**config.mk**
```make
export PLATFORM = asap7
export DESIGN_NAME = tdm_demux4
export DESIGN_NICKNAME = d
export VERILOG_FILES = /design/src/rtl/tdm_demux4.sv
export SDC_FILE = /design/constraint.sdc
export NUM_CORES = 1
export LEC_CHECK = 0
export ABC_AREA = 1
export BUFFER_PORTS_ARGS = -buffer_cell BUFx2_ASAP7_75t_R
export CORE_MARGIN = 1
export CORE_UTILIZATION = 25
export CORNER = WC
export DETAILED_ROUTE_END_ITERATION = 7
export PLACE_DENSITY = 0.51
export SETUP_SLACK_MARGIN = 10.0
export SYNTH_ARGS = -nofsm -noshare
export SYNTH_HDL_FRONTEND = slang
export SYNTH_SLANG_ARGS = --single-unit
```
**constraint.sdc**
```tcl
# times in ps, capacitances in fF
create_clock -name clk -period 460 [get_ports clk]
set_input_delay 46 -clock clk [delete_from_list [all_inputs] [get_ports clk]]
set_output_delay 46 -clock clk [all_outputs]
set_load 1 [all_outputs]
```
**src/rtl/tdm_demux4.sv**
```systemverilog
// -----------------------------------------------------------------------------
// tdm_demux4 -- receive-side 1:4 time-division demultiplexer.
//
// Rebuilds four parallel channels from a TDM stream whose slots rotate
// 0,1,2,3. A sync strobe marks slot 0. Samples for slots 0..2 are parked in
// staging registers. On the slot-3 sample, all four channel outputs are
// loaded together, so d0..d3 always hold one coherent frame.
//
// Parameters:
//   WIDTH       bits per slot sample / output channel
//   SYNC_CHECK  1: a missing sync at slot 0 while locked is an error and
//                  forces a re-hunt
//               0: freewheel once locked
//
// Ports:
//   clk          rising-edge clock
//   reset        synchronous, active-high reset (dominates enable/sync)
//   enable       sample strobe; when low all state holds and pulses drop
//   sync         marks the slot-0 sample (qualified by enable)
//   data_in      muxed sample for the current slot
//   d0..d3       demultiplexed channels, updated once per complete frame
//   sel1, sel2   MSB/LSB of the slot expected next (mux encoding)
//   frame_valid  one-cycle pulse: d0..d3 just took a complete frame
//   sync_err     one-cycle pulse: sync misplaced or missing
//   locked       high while in the LOCKED state
// -----------------------------------------------------------------------------
module tdm_demux4 #(
  parameter int WIDTH      = 1,
  parameter bit SYNC_CHECK = 1'b1
) (
  input  logic             clk,
  input  logic             reset,
  input  logic             enable,
  input  logic             sync,
  input  logic [WIDTH-1:0] data_in,
  output logic [WIDTH-1:0] d0,
  output logic [WIDTH-1:0] d1,
  output logic [WIDTH-1:0] d2,
  output logic [WIDTH-1:0] d3,
  output logic             sel1,
  output logic             sel2,
  output logic             frame_valid,
  output logic             sync_err,
  output logic             locked
);

  typedef enum logic {
    HUNT   = 1'b0,
    LOCKED = 1'b1
  } state_t;

  state_t           state_reg;
  logic [1:0]       slot_reg;            // slot expected on the next enabled edge
  logic [WIDTH-1:0] stage_reg [3];       // slots 0..2 of the frame in progress
  logic [WIDTH-1:0] chan_reg  [4];       // last complete frame
  logic             frame_valid_reg;
  logic             sync_err_reg;
  logic             locked_reg;

  always_ff @(posedge clk) begin
    if (reset) begin
      state_reg       <= HUNT;
      slot_reg        <= 2'd0;
      frame_valid_reg <= 1'b0;
      sync_err_reg    <= 1'b0;
      locked_reg      <= 1'b0;
      for (int i = 0; i < 3; i++) stage_reg[i] <= '0;
      for (int i = 0; i < 4; i++) chan_reg[i]  <= '0;
    end else begin
      // Pulses are single-cycle; they are re-asserted only by the cases below.
      frame_valid_reg <= 1'b0;
      sync_err_reg    <= 1'b0;

      if (enable) begin
        case (state_reg)
          HUNT: begin
            // Everything is discarded until a sync marks slot 0.
            if (sync) begin
              stage_reg[0] <= data_in;
              slot_reg     <= 2'd1;
              state_reg    <= LOCKED;
              locked_reg   <= 1'b1;
            end
          end

          LOCKED: begin
            if (sync && (slot_reg != 2'd0)) begin
              // Early sync: drop the partial frame and realign so that
              // this sample becomes slot 0 of a new frame.
              sync_err_reg <= 1'b1;
              stage_reg[0] <= data_in;
              slot_reg     <= 2'd1;
            end else if ((slot_reg == 2'd0) && !sync && SYNC_CHECK) begin
              // Sync expected but absent: alignment can no longer be
              // trusted, so go back to hunting.
              sync_err_reg <= 1'b1;
              state_reg    <= HUNT;
              locked_reg   <= 1'b0;
            end else if (slot_reg == 2'd3) begin
              // Frame edge: publish all four channels in one edge.
              chan_reg[0]     <= stage_reg[0];
              chan_reg[1]     <= stage_reg[1];
              chan_reg[2]     <= stage_reg[2];
              chan_reg[3]     <= data_in;
              frame_valid_reg <= 1'b1;
              slot_reg        <= 2'd0;
            end else begin
              for (int i = 0; i < 3; i++) begin
                if (slot_reg == 2'(i)) stage_reg[i] <= data_in;
              end
              slot_reg <= slot_reg + 2'd1;
            end
          end

          default: begin
            state_reg  <= HUNT;
            slot_reg   <= 2'd0;
            locked_reg <= 1'b0;
          end
        endcase
      end
    end
  end

  assign d0          = chan_reg[0];
  assign d1          = chan_reg[1];
  assign d2          = chan_reg[2];
  assign d3          = chan_reg[3];
  assign sel1        = slot_reg[1];
  assign sel2        = slot_reg[0];
  assign frame_valid = frame_valid_reg;
  assign sync_err    = sync_err_reg;
  assign locked      = locked_reg;

endmodule

```
==> summary.md <==
| Metric | Value |
|---|---|
| Status | `completed` |
| Post-DP Area | `between 10 and 15 um^2` |
| Tcrit/Tclk final | `0.670` |
| Total CTS buffers | `3` |
| Resize count post-CTS | `0` |
| # port buffers | `13` |
| Routed wl M4 | `20 um` |
| Fmax | `3250 MHz` |
| Final Instance Area | `12.4 um^2` |
| Final hold violations | `0` |
| CTS Sinks | `13` |
| Final ANT Viol Nets | `0` |
| CTS tree | `built` |
| CP Data Required Time | `505 ps` |
| Placement Rows | `23` |
| Max-slew headroom | `0.740` |
| Net count, final | `102` |
| Final setup viols | `0` |
| Share of layout cells above drive strength 1 | `0.313` |
| Critical-path cell list | `NAND2x1, NOR2x1, NOR2x1, OAI21x1, AOI21x1` |
| Main area contributors after synthesis | `DFFHQNx1 37%, OAI21x1 10%, NAND2x1 7.6%` |
| GRT Total Usage | `0.0320` |
| Cell with the most instances after synthesis | `INVx1` |
| Most common cell on crit path | `NOR2x1` |
| Synth top area share | `0.368` |
| Worst-Skew Late Latency | `62 ps` |
| I/O pin cnt | `14` |
| Internal reg-to-reg setup slack | `152 ps` |
| Die width | `approximately 8.4 um` |
| # Max-Cap Violations | `0` |
| Vias in the first global route | `around 610` |
| Hold Crit Class | `in -> reg` |
| Post-Syn Area | `~10 um^2` |
| Setup WS post-layout | `152 ps` |
| Ys flop type | `DFFHQNx1` |
| M2 wire length | `~60 um` |
| Post-CTS Repair Setup Buffers | `0` |
| Final Slew Violations | `0` |
| CTS HTree Levels | `1` |
| N_diodes | `0` |
| Slowest cell delay on critical path | `between 100 and 150 ps` |
| Pwr/cell area | `around 4300 nW/um^2` |
| Gr ovfl total | `0` |
| Area growth syn-to-layout | `20.4%` |
| HPWL after DPL | `123 um` |
| Data arrival time of the critical path | `approximately 350 ps` |
| Drt initial violations | `14` |
| Hold_buf cts | `0` |
| Root buf cell | `BUFx2` |
| Starting Density | `0.261` |
| DRC viols | `0` |
| Routed vias | `611` |
| Syn. warnings | `1` |
| TNS Setup | `0 ps` |
| Worst-Margin Slew | `roughly 83 ps` |
| Pre-Repair DR Iteration Count | `2` |
| Ys async rst share | `0` |
| Final wirelength | `roughly 150 um` |
| Post-synthesis sequential area ratio | `0.368` |
| Core region area | `just under 40 um^2` |
| Largest net degree at the start of global routing | `9` |
| GPL Wtd Cong | `0.465` |
| Wire length on M3 | `62 um` |
| RSZ-0062 raised after global routing | `false` |
| Max Clock Skew | `between 5 and 6 ps` |
| Tmin final | `308 ps` |
| CP endpoint kind | `flip-flop` |
| Worst-path maximum fanout | `4` |
| Setup CP Type | `reg -> reg` |
| Slowest cell on crit path | `DFFHQNx1` |
| First-pass GRT wire length | `~270 um` |
| Leakage power | `0.139 uW` |
| Max FFs per register | `4` |
| Syn Inst Count | `82` |
| Max clock buf depth | `2` |
| Syn nets | `87` |
| Synth top cells by count | `14 x INVx1, 13 x DFFHQNx1, 9 x NAND2x1, 9 x OAI21x1, 7 x NOR2x1` |
| Die area | `a little over 70 um^2` |
| Clock transition at the registers of the reported paths | `38 ps` |
| Area leader, netlist | `DFFHQNx1` |
| FILL cells | `191` |
| Die H | `8.42 um` |
| Avg WL per Cell | `between 1 and 1.5 um` |
| Maximum VDD drop | `953 uV` |
| Yosys reg bits | `13` |
| Crit path launch type | `flip-flop` |
| Drt via density | `4.30` |
| Worst slack, placed | `approximately 160 ps` |
| Syn_area_per_cell | `0.126 um^2` |
| Synth unique cells | `21` |
[power breakdown]
group / internal [uW] / switching (uW)
logic: 3.40 / 5.42
clock network: 6.85 / 8.41
registers: 27.6 / 0.985
total: 37.8 / 14.8
[cell type report]
cell class	instances	area, um^2	area share
clock buffer	4	0.292	0.0235
inverter	19	0.933	0.0752
multi-input combinational	47	5.10	0.411
sequential	13	3.79	0.306
tap	46	1.34	0.108
timing repair buffer	13	0.948	0.0764
[cells in the final DEF, fill, tap and decap left out, types with 4 or more instances in the layout]
| cell | count |
|---|---|
| AOI21x1 | 6 |
| OAI21x1 | 9 |
| NAND3x1 | 4 |
| BUFx2 | 17 |
| NOR2x1 | 7 |
| NAND2x1 | 9 |
| INVx1 | 14 |
| DFFHQNx1 | 13 |
| INVx2 | 4 |
[cells by family after synthesis]
group / after synthesis / share of synthesized area
compound gates: 19 / 0.208
buf+inv: 22 / 0.137
simple gates: 28 / 0.287
flops: 13 / 0.368
[worst max-delay path: cells and delay by family (launching register included)]
| kind | cells | cell delay [ps] |
|---|---|---|
| simple gates | 3 | 132 |
| flops | 1 | 112 |
| compound gates | 2 | 47 |
[final timing paths]
path | from | endpoint | cells after the start
max | slot_reg[0] | slot_reg[1] | 5
min | reset | locked | 2
max reg2reg | slot_reg[0] | slot_reg[1] | 5
min reg2reg | chan_reg[3] | chan_reg[3] | 1
[per-stage QoR]
stage | power (uW) | cells | hold slack (ps) | utilization
final | 52.8 | 142 | 13.5 | 0.314
after global routing | 55.0 | 142 | 10.6 | 0.314
after CTS | 53.5 | 142 | 12.9 | 0.314
after detailed placement | 38.6 | 138 | 76.4 | 0.306
after global placement | 38.6 | 138 | 76.0 | 0.306
after floorplan | 36.8 | 82 | 56.6 | -
[per-layer routing]
layer	GRT usage	vias up	share of wire
M7	0	-	0
M6	0	0	0
M5	0.00882	0	0.027
M4	0.0270	6	0.14
M3	0.0542	26	0.42
M2	0.0692	301	0.41
M1	-	278	-
Note: power is estimated with default switching activity, not from simulation.
